===== src/rtl/timer_prescaler_if.sv =====
// Control, event-pin and tick bundle between timer_prescaler and its neighbours.
// master drives configuration and the external pin; slave is the prescaler.
interface timer_prescaler_if #(
  parameter int unsigned CNT_W = 16
) ();
  logic             en;
  logic             gate;
  logic             cfg_load;
  logic             src_sel;
  logic [1:0]       edge_sel;
  logic [3:0]       div_sel;
  logic             ext_in;
  logic             tick;
  logic             ext_edge;
  logic [CNT_W-1:0] prescale_cnt;

  modport master (
    output en, gate, cfg_load, src_sel, edge_sel, div_sel, ext_in,
    input  tick, ext_edge, prescale_cnt
  );

  modport slave (
    input  en, gate, cfg_load, src_sel, edge_sel, div_sel, ext_in,
    output tick, ext_edge, prescale_cnt
  );
endinterface


===== src/rtl/timer_prescaler.sv =====
// Event source select, external-pin synchronizer/edge detector and 2^div prescaler feeding the counter core.
// Optional macro PRESCALER_GLITCH_FILTER_EN inserts a 3-clock stability filter after the synchronizer.
module timer_prescaler #(
  parameter int unsigned CNT_W       = 16,
  parameter int unsigned SYNC_STAGES = 2
) (
  input logic              clk,
  input logic              rst,
  timer_prescaler_if.slave bus
);

  localparam int unsigned DIV_W = 4;
`ifdef PRESCALER_GLITCH_FILTER_EN
  localparam int unsigned ARM_CYC = SYNC_STAGES + 3;
`else
  localparam int unsigned ARM_CYC = SYNC_STAGES + 1;
`endif
  localparam int unsigned ARM_W = $clog2(ARM_CYC + 1);

  logic [SYNC_STAGES-1:0] r_sync;
  logic                   r_prev;
  logic                   r_armed;
  logic [ARM_W-1:0]       r_arm_cnt;
  logic                   r_ext_edge;
  logic                   r_src;
  logic [1:0]             r_edge;
  logic [DIV_W-1:0]       r_div;
  logic [CNT_W-1:0]       r_cnt;
  logic                   r_tick;

  logic                   w_sync_lvl;
  logic                   w_lvl;
  logic                   w_rise;
  logic                   w_fall;
  logic                   w_qual;
  logic                   w_ext_evt;
  logic                   w_event;
  logic [DIV_W-1:0]       w_div_c;
  logic [CNT_W-1:0]       w_mask;
  logic                   w_term;

  assign w_sync_lvl = r_sync[SYNC_STAGES-1];

`ifdef PRESCALER_GLITCH_FILTER_EN
  logic [1:0] r_hist;
  logic       r_filt;

  // Level passes only once the last three synchronized samples agree.
  assign w_lvl = ((w_sync_lvl == r_hist[0]) && (r_hist[0] == r_hist[1])) ? w_sync_lvl : r_filt;

  always_ff @(posedge clk) begin
    if (rst) begin
      r_hist <= 2'b00;
      r_filt <= 1'b0;
    end else begin
      r_hist <= {r_hist[0], w_sync_lvl};
      r_filt <= w_lvl;
    end
  end
`else
  assign w_lvl = w_sync_lvl;
`endif

  assign w_rise = w_lvl & ~r_prev;
  assign w_fall = ~w_lvl & r_prev;

  always_comb begin
    w_qual = 1'b0;
    case (r_edge)
      2'b00:   w_qual = w_rise;
      2'b01:   w_qual = w_fall;
      2'b10:   w_qual = w_rise | w_fall;
      default: w_qual = 1'b0;
    endcase
  end

  assign w_ext_evt = w_qual & r_armed;
  assign w_event   = r_src ? w_ext_evt : 1'b1;

  always_comb begin
    w_div_c = r_div;
    if (32'(r_div) > CNT_W - 1) w_div_c = DIV_W'(CNT_W - 1);
  end

  assign w_mask = ~({CNT_W{1'b1}} << w_div_c);
  assign w_term = (r_cnt == w_mask);

  // Synchronizer, edge history and arming; untouched by en/gate/cfg_load.
  always_ff @(posedge clk) begin
    if (rst) begin
      r_sync     <= '0;
      r_prev     <= 1'b0;
      r_armed    <= 1'b0;
      r_arm_cnt  <= '0;
      r_ext_edge <= 1'b0;
    end else begin
      r_sync     <= {r_sync[SYNC_STAGES-2:0], bus.ext_in};
      r_prev     <= w_lvl;
      r_ext_edge <= w_ext_evt;
      if (!r_armed) begin
        if (r_arm_cnt == ARM_W'(ARM_CYC - 1)) r_armed <= 1'b1;
        else                                   r_arm_cnt <= r_arm_cnt + ARM_W'(1);
      end
    end
  end

  // Shadow config and prescale counter; cfg_load beats a same-cycle event.
  always_ff @(posedge clk) begin
    if (rst) begin
      r_src  <= 1'b0;
      r_edge <= 2'b00;
      r_div  <= '0;
      r_cnt  <= '0;
      r_tick <= 1'b0;
    end else if (bus.cfg_load) begin
      r_src  <= bus.src_sel;
      r_edge <= bus.edge_sel;
      r_div  <= bus.div_sel;
      r_cnt  <= '0;
      r_tick <= 1'b0;
    end else if (!bus.en) begin
      r_cnt  <= '0;
      r_tick <= 1'b0;
    end else if (bus.gate && w_event) begin
      if (w_term) begin
        r_cnt  <= '0;
        r_tick <= 1'b1;
      end else begin
        r_cnt  <= r_cnt + CNT_W'(1);
        r_tick <= 1'b0;
      end
    end else begin
      r_tick <= 1'b0;
    end
  end

  assign bus.tick         = r_tick;
  assign bus.ext_edge     = r_ext_edge;
  assign bus.prescale_cnt = r_cnt;

endmodule

===== src/flat_wrapper.sv =====
// flat-port wrapper written by rule: the top's interface ports become plain ports
module timer_prescaler_flat 
#(
  parameter int unsigned CNT_W       = 16,
  parameter int unsigned SYNC_STAGES = 2
)
  (clk, rst, bus_en, bus_gate, bus_cfg_load, bus_src_sel, bus_edge_sel, bus_div_sel, bus_ext_in, bus_tick, bus_ext_edge, bus_prescale_cnt);
  timer_prescaler_if #(.CNT_W(CNT_W)) bus_i ();
  input logic clk;
  input logic rst;
  input wire logic [$bits(bus_i.en)-1:0] bus_en;
  input wire logic [$bits(bus_i.gate)-1:0] bus_gate;
  input wire logic [$bits(bus_i.cfg_load)-1:0] bus_cfg_load;
  input wire logic [$bits(bus_i.src_sel)-1:0] bus_src_sel;
  input wire logic [$bits(bus_i.edge_sel)-1:0] bus_edge_sel;
  input wire logic [$bits(bus_i.div_sel)-1:0] bus_div_sel;
  input wire logic [$bits(bus_i.ext_in)-1:0] bus_ext_in;
  output wire logic [$bits(bus_i.tick)-1:0] bus_tick;
  output wire logic [$bits(bus_i.ext_edge)-1:0] bus_ext_edge;
  output wire logic [$bits(bus_i.prescale_cnt)-1:0] bus_prescale_cnt;
  assign bus_i.en = bus_en;
  assign bus_i.gate = bus_gate;
  assign bus_i.cfg_load = bus_cfg_load;
  assign bus_i.src_sel = bus_src_sel;
  assign bus_i.edge_sel = bus_edge_sel;
  assign bus_i.div_sel = bus_div_sel;
  assign bus_i.ext_in = bus_ext_in;
  assign bus_tick = bus_i.tick;
  assign bus_ext_edge = bus_i.ext_edge;
  assign bus_prescale_cnt = bus_i.prescale_cnt;
  timer_prescaler #(.CNT_W(CNT_W), .SYNC_STAGES(SYNC_STAGES)) u_core (.clk(clk), .rst(rst), .bus(bus_i));
endmodule

===== config.mk =====
export PLATFORM = ihp-sg13g2
export DESIGN_NAME = timer_prescaler_flat
export DESIGN_NICKNAME = d
export VERILOG_FILES = /design/src/rtl/timer_prescaler_if.sv /design/src/rtl/timer_prescaler.sv /design/src/flat_wrapper.sv
export SDC_FILE = /design/constraint.sdc
export NUM_CORES = 1
export LEC_CHECK = 0
export BUFFER_PORTS_ARGS = -buffer_cell sg13g2_buf_4
export CAP_MARGIN = 20
export CORE_ASPECT_RATIO = 1.25
export CORE_UTILIZATION = 35
export CTS_BUF_LIST = sg13g2_buf_8
export DETAILED_ROUTE_END_ITERATION = 6
export SETUP_SLACK_MARGIN = 0.15
export SLEW_MARGIN = 20
export SYNTH_ARGS = -nofsm -noshare
export SYNTH_HDL_FRONTEND = slang
export SYNTH_SLANG_ARGS = --single-unit
export TNS_END_PERCENT = 100

===== constraint.sdc =====
create_clock -name clk -period 3.7 [get_ports clk]
set_clock_uncertainty 0.05 [all_clocks]
set_input_delay 0.37 -clock clk [delete_from_list [all_inputs] [get_ports clk]]
set_output_delay 0.37 -clock clk [all_outputs]
set_load 0.02 [all_outputs]

; Yosys cells after proc, flatten, opt, wreduce, memory -nomap -nowiden
; Index checks and enable logic that the tools add are counted.
[totals]
ff_bits = 31
latch_bits = 0
ramBits = 0
romBits = 0
in_bits = 13
out_inout_bits = 18
elab_cells = 39
mem_count = 0
[op_classes]
n_addsub = 2
n_mul = 0
div_mod_pow = 0
order_cmp = 0
eq_ne = 4
n_shift = 1
muxes = 6
n_bitwise = 11
n_reduce_logical = 5
[ops]
columns = operator, n
row1 = "adder 16 x 1 -> 16 bit, second input constant", 1
row2 = == test 16 bit, 1
row3 = 2-to-1 mux 16 bit, 1
row4 = inverter 16 bit, 1
row5 = "left shift 16 x 4 -> 16 bit, first input constant", 1
row6 = inverter 1 bit, 6
row7 = "== test 2 bit, second input constant", 2
row8 = 2-to-1 mux 1 bit, 4
row9 = OR reduction 4 bit, 1
row10 = bitwise AND 1 bit, 3
row11 = case mux 1 bit (3 select lines), 1
row12 = OR reduction 3 bit, 1
row13 = "adder 2 x 1 -> 2 bit, second input constant", 1
row14 = "== test 2 x 1 -> 1 bit, second input constant", 1
row15 = logical NOT 2 bit, 1
row16 = AND reduction 2 bit, 1
row17 = logical AND 1 bit, 1
row18 = bitwise OR 1 bit, 1

; Longest topological paths before layout
; Gate-level depths: netlist (run 1).
[logic_depth]
ltp_word = 9
depth_mapped = 8
depth_no_buf = 6

; Least setup slack after synthesis (run 1)
; OpenSTA, ideal clock, no wires.
[synth_path]
path_kind = register to register
startpoint = register u_core.r_div[2]
endpoint = register u_core.r_cnt[13], in the netlist u_core.bus.prescale_cnt[13]
setup_ns = 0.119
arrival_ns = 1.168
required_time_ns = 3.531
setup_slack_ns = 2.363
stages_incl_launch_ff = 9
n_path_buf = 2
period_less_slack_ns = 1.337
cell_sequence = dfrbpq_1 > buf_8 > nand4_1 > xnor2_1 > a21oi_1 > nand4_1 > o21ai_1 > buf_8 > nor2_1
[synth_between]
elab_chain_len = 4
[synth_lines]
columns = item, line
row1 = "start, declared", timer_prescaler.sv:27  ; logic [DIV_W-1:0] r_div;
row2 = "start signal, assigned", timer_prescaler.sv:118  ; r_div <= bus.div_sel;
row3 = left shift 16 x 4 -> 16 bit, timer_prescaler.sv:85  ; assign w_mask = ~({CNT_W{1'b1}} << w_div_c);
row4 = inverter 16 bit, timer_prescaler.sv:85
row5 = == test 16 bit, timer_prescaler.sv:86  ; assign w_term = (r_cnt == w_mask);
row6 = 2-to-1 mux 16 bit, timer_prescaler.sv:125  ; if (w_term) begin
row7 = "end signal, assigned", timer_prescaler.sv:129  ; r_cnt <= r_cnt + CNT_W'(1);
row8 = "end, declared", timer_prescaler.sv:28  ; logic [CNT_W-1:0] r_cnt;
; No other way between the ends.
; A chain may end at the register's enable or synchronous reset.

; Worst setup path after layout (run 1)
[layout_path]
startpoint = register u_core.r_div[3]
endpoint = register u_core.r_cnt[7], in the netlist u_core.bus.prescale_cnt[7]
; Same word-level chain as after synthesis.

==> results of run 1 <==
[stage by stage]
step                      hold WS, ns  area, sq um  instances  setup slack [ns]  utilization [%]
after detailed placement       0.2016         3981        284             1.782            43.05
after floorplan                0.1964         3600        250             2.363                -
after global placement         0.1979         3981        284             1.897            43.05
after global routing           0.2150         4199        294             1.548            45.41
after CTS                      0.2083         4199        294             1.782            45.41
final                          0.2083         4199        294             1.779            45.41
[report_power, final]
group	internal, mW	switching [mW]
Clock	0.179	0.0942
Sequential	0.480	0.0103
Combinational	0.0329	0.0358
[worst reg2reg max path, stage by stage (launching register included)]
cell and delay, ns:
dfrbpq_1 0.20, buf_1 0.16, buf_1 0.16, buf_1 0.17
xor2_1 0.09, mux2_1 0.12, o21ai_1 0.09, nand4_1 0.15
o21ai_1 0.31, buf_1 0.23, nor2_1 0.07
[sequential cells by signal, indices dropped and copies added (netlist names), 2 cells and up]
signal,cells
u_core.r_arm_cnt,2
u_core.r_div,4
u_core.bus.prescale_cnt,16
u_core.r_sync,2
u_core.r_edge,2
[Yosys cell counts (3+ instances only)]
cell       n  area share (%)
buf_8      5             3.5
nor2b_1   10             2.7
nand2b_1  19             5.1
buf_1      5             1.1
nand2_1   14             3.0
nor2_1    22             4.7
inv_1     10             1.6
nor3_1     7             1.9
dfrbpq_1  31              45
nand3_1   12             3.2
o21ai_1   10             2.7
a22oi_1    3            0.96
xnor2_1    6             2.6
and2_1     4             1.1
or2_1      4             1.1
xor2_1    11             4.7
a21oi_1   17             4.6
and3_1     4             1.5
nand4_1   12             3.9
[layer usage]
| layer | wire length, um | vias up |
|---|---|---|
| Metal5 | 0 | - |
| Metal4 | 329 | 0 |
| Metal3 | 2604 | 63 |
| Metal2 | 2973 | 714 |
| Metal1 | - | 893 |
[path summary, 6_finish.rpt]
| kind | cells past startpoint | slack [ns] | to |
|---|---|---|---|
| max | 10 | 1.78 | u_core.bus.prescale_cnt[7] |
| min reg2reg | 1 | 0.21 | u_core.r_sync[1] |
| min | 1 | 0.21 | u_core.r_sync[1] |
| max reg2reg | 10 | 1.78 | u_core.bus.prescale_cnt[7] |
[logic make-up after synthesis]
kind of cell	synth area share, %
and+or+nand+nor	30.80
xor gates and xnor gates	7.296
muxes	0.5365
AOI/OAI and AO/OA	9.815
buffers and inverters	6.438
DFF	44.90
other	0.2146
[layout make-up]
class	instances	area (sq um)	area share [%]
multi-input cells	167	1638	39.02
flip-flops and latches	31	1519	36.17
repair buffers	45	544.3	12.96
tie cells	31	225.0	5.359
clock buffers	9	212.3	5.056
inverters	10	54.43	1.296
clock inverters	1	5.443	0.1296
==> impl_metrics.csv, run 1 <==
group,metric,value,unit
synth,synth.distinct_cells,30,
detailed_routing,wire_per_inst,20.09,um
critical_path,critPathKind,"reg2reg",
timing,setup_violations,0,
clock_tree,cts_buffer_depth,2,
synth,synthCells,220,
critical_path,r2r_start,"u_core.r_div[3]",
power,ir_worst_vdd,0.001375,V
floorplanning,dieArea,17810,sq um
critical_path,worstPathCellList,"buf_1, buf_1, buf_1, xor2_1, mux2_1, o21ai_1, nand4_1, o21ai_1, buf_1, nor2_1",
global_route,grt.busiest_layer,"Metal2",
synth,syn_area,3382,sq um
flow_run,max-cap-violations,0,
finish,fillers,575,
floorplanning,die_w,122.9,um
clock_tree,cts_inserted_buffers,9,
global_route,use_metal3,7.807,%
clock_tree,clk_pin_slew_worst_paths,0.02,ns
finish,layout_common_cells,"dfrbpq_1 (31), tiehi (31), buf_4 (30)",
synth,synth_seq_area_share,44.90,%
critical_path,end_kind,"flop",
synth,postSynthAreaPerCell,15.37,sq um
critical_path,crit_arrival,1.92,ns
critical_path,critPathMaxStageDelay,0.31,ns
global_route,grt_use_metal4,0.1568,%
clock_tree,cts_root_buf,"buf_8",
floorplanning,die_y,144.9,um
detailed_routing,dr.pass1.iters,4,
power,total_power,0.8321,mW
clock_tree,htreeDepth,3,
critical_path,crit_required,3.70,ns
floorplanning,ios,31,
clock_tree,cts_setup_buffers,0,
clock_tree,cts_resized,0,
detailed_routing,drt_iter0_markers,105,
power,cellPowerDensity,198.2,nW/um^2
timing,drv_fanout,0,
critical_path,path_buf_inv,4,
timing,max_slew.worst_pin.slew,0.4505,ns
finish,layout-drive-gt1-share,13.61,%
timing,fin_crit,1.921,ns
timing,relSlewSlack,82.03,%
global_route,grt_use_metal2,12.44,%
global_route,grt_pass1_vias,1626,
finish,syn_to_final_growth,24.14,%
clock_tree,clk_latency,0.17,ns
timing,finalCritPeriodShare,51.91,%
clock_tree,clock-sinks,31,
global_route,grt_usage,4.950,%
clock_tree,cts_tree,"built",
floorplanning,core_region_area,9246,sq um
global_route,grt_max_degree,9,
timing,final-max-slew-violation-count,0,
critical_path,cp-start-kind,"flop",
timing,timing_hold_violations_final,0,
detailed_routing,drc,0,
clock_tree,postCtsHoldBufs,0,
finish,antenna_cells,0,
run_status,outcome,"finished, final reports clean",
critical_path,startpoint,"u_core.r_div[3]",
placement,port_buffers,30,
detailed_routing,routed_wl,5907,um
timing,finalSetupTns,0,ns
power,p_leak,334.5,nW
detailed_routing,avgViaCountPerCell,5.680,
synth,yosys_register_bits,31,
timing,fmax,520.6,MHz
critical_path,crit_path_frequent_cell,"buf_1",
floorplanning,std_cell_rows,28,
critical_path,crit_fanout,8,
critical_path,cp_top_family,"buffers and inverters",
timing,rsz0062_at_grt,"false",
synth,yosysWarnings,1,
placement,dpl.hpwl,4592,um
global_route,grt_pass1_wl,9720,um
placement,place.gp.congestion,0.4973,
finish,nets,308,
detailed_routing,ant_nets,0,
global_route,grt_overflow,0,
global_route,antenna_found_initial,0,
floorplanning,n_tap_cell,0,
critical_path,crit_slowest_cell,"o21ai_1",
synth,synth-main-ff-cell,"dfrbpq_1",
floorplanning,initial_core_util,36.58,%
hold_path,holdCritStartpoint,"u_core.r_sync[0]",
hold_path,hold_path.class,"reg2reg",
detailed_routing,vias,1670,
Note: power is estimated with default switching activity, not from simulation.
==> inputs of run 2 (changes only) <==
--- a/config.mk
+++ b/config.mk
@@ -5,6 +5,7 @@
 export SDC_FILE = /design/constraint.sdc
 export NUM_CORES = 1
 export LEC_CHECK = 0
+export ABC_AREA = 1
 export BUFFER_PORTS_ARGS = -buffer_cell sg13g2_buf_4
 export CAP_MARGIN = 20
 export CORE_ASPECT_RATIO = 1.25
==> constraint.sdc (replaced) <==
create_clock -name clk -period 1.78 [get_ports clk]
set_clock_uncertainty 0.05 [all_clocks]
set_input_delay 0.178 -clock clk [delete_from_list [all_inputs] [get_ports clk]]
set_output_delay 0.178 -clock clk [all_outputs]
set_load 0.02 [all_outputs]
==> run 2 against run 1 <==
Compared with the run above:
- sequential power is 110% higher
- total power up 110%
- register-to-register slack got worse by 1.5 ns
- die area shrank 0.24%
- wire length increased by 0.56%
==> impl_metrics.csv, run 2 <==
group,metric,value,unit
synth,synth-main-ff-cell,"dfrbpq_1",
timing,fmax,687.5,MHz
clock_tree,cts_tree,"built",
power,ir_worst_vdd,0.003183,V
synth,synthTopCellsByArea,"dfrbpq_1 (45%), nand2_1 (10%), nor2_1 (6.9%)",
floorplanning,die_w,122.8,um
detailed_routing,dr.pass1.iters,4,
finish,stdcell_area,4222,sq um
critical_path,crit_fanout,6,
detailed_routing,drc,0,
floorplanning,initial_core_util,36.46,%
clock_tree,htreeDepth,3,
floorplanning,n_tap_cell,0,
synth,postSynthAreaPerCell,13.70,sq um
finish,syn_to_final_growth,25.24,%
placement,dpl.hpwl,4722,um
flow_run,max-cap-violations,0,
clock_tree,cts_inserted_buffers,9,
global_route,grt_usage,4.899,%
finish,mostFrequentLayoutCell,"nand2_1",
detailed_routing,wl_metal2,3340,um
finish,layout_common_cells,"nand2_1 (48), nor2_1 (32), buf_4 (31), dfrbpq_1 (31), tiehi (31)",
detailed_routing,avgViaCountPerCell,4.877,
detailed_routing,ant_nets,0,
hold_path,holdCritStartpoint,"bus_ext_in",
timing,max_slew.worst_pin.slew,0.2171,ns
detailed_routing,dr_wl_metal4,13,um
critical_path,crit_arrival,1.45,ns
critical_path,critPathKind,"reg2reg",
synth,yosysMostFrequentCell,"nand2_1",
critical_path,cp-endpoint,"u_core.bus.prescale_cnt[9]",
critical_path,worstPathCellList,"buf_1, inv_1, nand2_1, nand3_1, nor2_2, nand3_1, nor2_2, nand4_1, nand2b_2, buf_1, nor3_1",
floorplanning,ios,31,
detailed_routing,wire_per_inst,18.74,um
critical_path,path_buf_inv,3,
placement,port_buffers,30,
timing,final-max-slew-violation-count,0,
power,p_leak,329.9,nW
placement,place.gp.congestion,0.4927,
critical_path,cp.depth,11,
critical_path,crit_slowest_cell,"dfrbpq_1",
floorplanning,dieArea,17770,sq um
timing,finalSetupTns,0,ns
timing,fin_crit,1.455,ns
hold_path,hold_path.class,"in2reg",
timing,relSlewSlack,91.34,%
critical_path,cp-start-kind,"flop",
timing,timing_hold_violations_final,0,
synth,syn_area,3371,sq um
floorplanning,std_cell_rows,28,
finish,nets,331,
timing,rsz0062_at_grt,"true",
clock_tree,cts_buffer_depth,2,
critical_path,end_kind,"flop",
critical_path,timing.rr.end,"u_core.bus.prescale_cnt[9]",
timing,finalCritPeriodShare,81.72,%
timing,drv_fanout,0,
finish,layout-drive-gt1-share,20.19,%
detailed_routing,routed_wl,5940,um
synth,synthCells,246,
synth,netlist_top_cells_count,"nand2_1 (48), nor2_1 (32), dfrbpq_1 (31), inv_1 (27), nand3_1 (21)",
synth,yosysTopAreaCell,"dfrbpq_1",
placement,dpl-instance-area,3992,sq um
global_route,grt_overflow,0,
clock_tree,clock-sinks,31,
synth,yosysWarnings,1,
timing,setup_violations,0,
critical_path,critPathMaxStageDelay,0.24,ns
detailed_routing,drt_iter0_markers,66,
critical_path,cp_top_family,"simple AND/OR/NAND/NOR gates",
global_route,antenna_found_initial,0,
synth,yosys_register_bits,31,
finish,antenna_cells,0,
global_route,grt_max_degree,9,
global_route,grt_pass1_vias,1576,
synth,synth_seq_area_share,45.05,%
detailed_routing,dr_wl_metal3,2585,um
clock_tree,postCtsHoldBufs,0,
run_status,outcome,"finished, final reports clean",
floorplanning,die_y,144.7,um
clock_tree,clk_latency,0.17,ns
power,cellPowerDensity,406.8,nW/um^2
critical_path,r2r_slack,0.33,ns
critical_path,r2r_start,"u_core.r_div[3]",
synth,yosys.area.top_type_share,45.05,%
floorplanning,core_region_area,9246,sq um
clock_tree,cts_root_buf,"buf_8",
finish,largest_reg_flops,16,
critical_path,worst_r2r_path_depth,11,
critical_path,startpoint,"u_core.r_div[3]",
critical_path,crit_required,1.77,ns
detailed_routing,vias,1546,
clock_tree,clk_pin_slew_worst_paths,0.03,ns
global_route,grt_pass1_wl,9626,um
synth,synth.distinct_cells,25,
[run 2: cell count changes after synthesis, sizes merged, moves of 6 or more]
cell	delta
nand2	+37
inv	+20
buf	-6
nor2	+21
nand4	-10
nand2b	-17
xor2	-10
nand3	+9
[run 2: logic make-up after synthesis]
logic type             Yosys count  share of synthesized area, %
flip-flops                      31                         45.05
XOR/XNOR                         9                         3.875
AO/OA/AOI/OAI                   27                         7.266
AND/OR/NAND/NOR                143                         36.38
other                            1                        0.2153
buffers and inverters           35                         7.212
[run 2: worst min-delay path by stage]
stage / end / slack (ns) / depth (start not counted)
global placement: u_core.r_sync[1] / 0.20 / 1
finish: u_core.r_sync[0] / 0.11 / 2
global route: u_core.r_sync[0] / 0.11 / 2
detailed placement: u_core.r_sync[1] / 0.20 / 1
CTS: u_core.r_sync[0] / 0.11 / 2
floorplan: u_core.r_sync[1] / 0.20 / 1
[run 2: metal layers]
metal / track usage [%] / vias to the layer above / part of all wire, %
Metal1: - / 916 / -
Metal2: 12.28 / 626 / 56
Metal3: 7.865 / 4 / 44
Metal4: 0 / 0 / 0.22
Metal5: 0 / - / 0
[run 2: where the power goes]
part           total (mW)  internal (mW)  switching, mW
logic               0.136         0.0579         0.0778
registers            1.02          0.994         0.0210
clock network       0.566          0.371          0.195
[run 2: final cells by class]
| cell class | count | area (sq um) |
|---|---|---|
| tie | 31 | 225.0 |
| clock buffer | 9 | 212.3 |
| timing repair buffer | 36 | 486.3 |
| inverter | 30 | 172.4 |
| fill | 598 | 5024 |
| sequential | 31 | 1519 |
| multi-input combinational | 179 | 1602 |
| clock inverter | 1 | 5.443 |
[run 2: repair_timing]
action | CTS | global route
setup endpoints to repair | 0 | 8
resized for setup | 0 | 1
setup buffers | 0 | 1
[run 2: per-stage QoR]
step / hold WS (ns) / cells / power, mW / util (%) / worst slack [ns]
3_5_place_dp: 0.2046 / 306 / 1.157 / 43.17 / 0.2675
2_1_floorplan: 0.1964 / 276 / 1.122 / - / 0.5493
3_3_place_gp: 0.1989 / 306 / 1.154 / 43.17 / 0.3173
5_1_grt: 0.1080 / 317 / 1.795 / 45.66 / 0.1385
6_report: 0.1132 / 317 / 1.717 / 45.66 / 0.3254
4_1_cts: 0.1058 / 316 / 1.736 / 45.53 / 0.2534
[run 2: worst register-to-register path: stages (launching register included)]
cell	delay [ns]
dfrbpq_1	0.24
buf_1	0.13
inv_1	0.09
nand2_1	0.05
nand3_1	0.09
nor2_2	0.07
nand3_1	0.09
nor2_2	0.08
nand4_1	0.17
nand2b_2	0.06
buf_1	0.14
nor3_1	0.07
==> inputs of run 3 (changes only) <==
==> constraint.sdc (replaced) <==
create_clock -name clk -period 1.26 [get_ports clk]
set_clock_uncertainty 0.05 [all_clocks]
set_input_delay 0.126 -clock clk [delete_from_list [all_inputs] [get_ports clk]]
set_output_delay 0.126 -clock clk [all_outputs]
set_load 0.02 [all_outputs]
==> run 3 against run 2 <==
Compared with the run above:
- the flow now finishes with violations (setup timing)
- sequential share of layout area fell by 3.7 points
- die area stayed put
- clock power is 48% higher
- maximum frequency up 12%
- wire length rose by 9.7%
- worst hold slack lost 0.057 ns
- worst setup slack worse by 0.37 ns
- sequential cell count unchanged
- sequential power is 41% higher
- critical path depth is 1 higher
==> impl_metrics.csv, run 3 (synthesized netlist as in run 2, its figures left out) <==
group,metric,value,unit
run_status,outcome,"complete, but fails checks",
run_status,violations,"setup timing",
detailed_routing,routed_wl,6514,um
clock_tree,clk_pin_slew_worst_paths,0.03,ns
finish,stdcell_area,4763,sq um
critical_path,crit_slowest_cell,"dfrbpq_2",
finish,multi_input_area,1700,sq um
floorplanning,dieArea,17770,sq um
timing,timing_hold_violations_final,0,
timing,whs,0.05626,ns
clock_tree,cts_buffer_depth,2,
critical_path,critPathKind,"reg2reg",
finish,largest_reg_flops,16,
power,total_power,2.518,mW
global_route,grt_max_degree,9,
finish,mostFrequentLayoutCell,"buf_1",
critical_path,crit_required,1.27,ns
clock_tree,clock-sinks,31,
finish,nets,381,
critical_path,cp_top_family,"simple AND/OR/NAND/NOR gates",
critical_path,end_kind,"flop",
clock_tree,cts_inserted_buffers,9,
finish,antenna_cells,0,
critical_path,critPathMaxStageDelay,0.20,ns
floorplanning,n_tap_cell,0,
clock_tree,htreeDepth,3,
timing,finalWorstSetupSlack,-0.04151,ns
timing,relSlewSlack,93.12,%
power,p_leak,301.2,nW
global_route,grt_usage,5.439,%
finish,regArea,1535,sq um
global_route,grt_pass1_vias,1834,
detailed_routing,dr_wl_metal3,2709,um
critical_path,r2r_slack,-0.04,ns
timing,rsz0062_at_grt,"true",
detailed_routing,vias,1804,
global_route,antenna_found_initial,0,
timing,setup_violations,16,
placement,place.gp.congestion,0.4938,
finish,syn_to_final_growth,41.28,%
detailed_routing,dr.pass1.iters,4,
placement,dpl-instance-area,4336,sq um
critical_path,cp-start-kind,"flop",
detailed_routing,ant_nets,0,
floorplanning,die_y,144.7,um
global_route,grt_pass1_wl,10680,um
clock_tree,clk_latency,0.17,ns
global_route,grt_overflow,0,
critical_path,path_buf_inv,3,
timing,final-max-slew-violation-count,0,
hold_path,hold_path.class,"in2reg",
timing,max_slew.worst_pin.slew,0.1725,ns
floorplanning,core_region_area,9246,sq um
timing,finalCritPeriodShare,103.3,%
floorplanning,ios,31,
detailed_routing,wl_metal2,3663,um
timing,drv_fanout,0,
critical_path,worstPathCellList,"nor2_2, inv_4, nand2_2, nand2_2, nor2_2, nand3_1, nor2_2, buf_2, nand3_1, buf_1, a21oi_2, nor3_2",
detailed_routing,dr_wl_metal4,141,um
placement,port_buffers,30,
clock_tree,cts_tree,"built",
timing,fin_crit,1.302,ns
floorplanning,die_w,122.8,um
critical_path,crit_fanout,7,
finish,layout_common_cells,"buf_1 (51), nand2_1 (40), inv_1 (34)",
finish,fillers,570,
floorplanning,std_cell_rows,28,
clock_tree,cts_root_buf,"buf_8",
detailed_routing,drc,0,
finish,layout-drive-gt1-share,26.01,%
critical_path,crit_path_frequent_cell,"nor2_2",
timing,fmax,768.3,MHz
critical_path,crit_arrival,1.31,ns
power,ir_worst_vdd,0.009205,V
timing,finalSetupTns,-0.3425,ns
detailed_routing,avgViaCountPerCell,4.836,
placement,dpl.hpwl,5066,um
power,cellPowerDensity,528.7,nW/um^2
flow_run,max-cap-violations,0,
detailed_routing,drt_iter0_markers,141,
detailed_routing,wire_per_inst,17.46,um
floorplanning,initial_core_util,36.46,%
==> run 3: cell types whose count changed in the layout (fill, tap and decap cells not counted), moves of 3 or more <==
| cell | change |
|---|---|
| buf_1 | +46 |
| buf_2 | +3 |
| dfrbpq_1 | -9 |
| dfrbpq_2 | +9 |
| inv_1 | +6 |
| nand2_1 | -8 |
| nand2_2 | +8 |
| nor2_1 | -3 |
| nor2_2 | +3 |
| nor3_1 | -6 |
| nor3_2 | +6 |
==> run 3: worst paths after layout <==
path                         start                    endpoint  cells after the start
setup / recovery   u_core.r_div[3]  u_core.bus.prescale_cnt[0]                     12
hold reg to reg   u_core.r_sync[0]            u_core.r_sync[1]                      1
setup reg to reg   u_core.r_div[3]  u_core.bus.prescale_cnt[0]                     12
hold / removal          bus_ext_in            u_core.r_sync[0]                      2
==> run 3: metal layers <==
layer | vias up | share of wire (%) | track usage, %
Metal5 | - | 0 | 0
Metal3 | 28 | 42 | 8.061
Metal2 | 747 | 56 | 14.53
Metal1 | 1029 | - | -
Metal4 | 0 | 2.2 | 0
==> run 3: worst reg2reg max path: stages (launching register included) <==
cell and delay, ns:
dfrbpq_2 0.20, nor2_2 0.16, inv_4 0.06, nand2_2 0.04, nand2_2 0.05, nor2_2 0.05
nand3_1 0.09, nor2_2 0.08, buf_2 0.08, nand3_1 0.10, buf_1 0.11, a21oi_2 0.07
nor3_2 0.04
==> run 3: layout make-up <==
cell class	count	share of cell area [%]
multi-input cells	179	35.70
flip-flops and latches	31	32.23
repair buffers	86	18.48
tie cells	31	4.724
clock buffers	9	4.457
inverters	30	3.619
clock inverters	7	0.8000
==> run 3: through the flow <==
stage	utilization, %	instances	setup WS, ns
floorplan	-	276	0.05292
global placement	46.90	347	-0.03575
detailed placement	46.90	347	-0.05163
CTS	50.73	368	-0.006468
global route	51.51	373	-0.1535
finish	51.51	373	-0.04151
==> run 3: power by group <==
group / total [mW] / internal (mW) / switching [mW]
combinational: 0.244 / 0.110 / 0.134
sequential: 1.44 / 1.41 / 0.0269
clock: 0.840 / 0.540 / 0.300
==> run 3: repair_timing <==
item,in CTS,in global routing
endpoints found under the hold margin,0,0
pin swaps,4,9
setup buffers,5,5
cloned,0,0
hold buffers,0,0
endpoints found under the setup margin,17,17
gates resized for setup,18,8
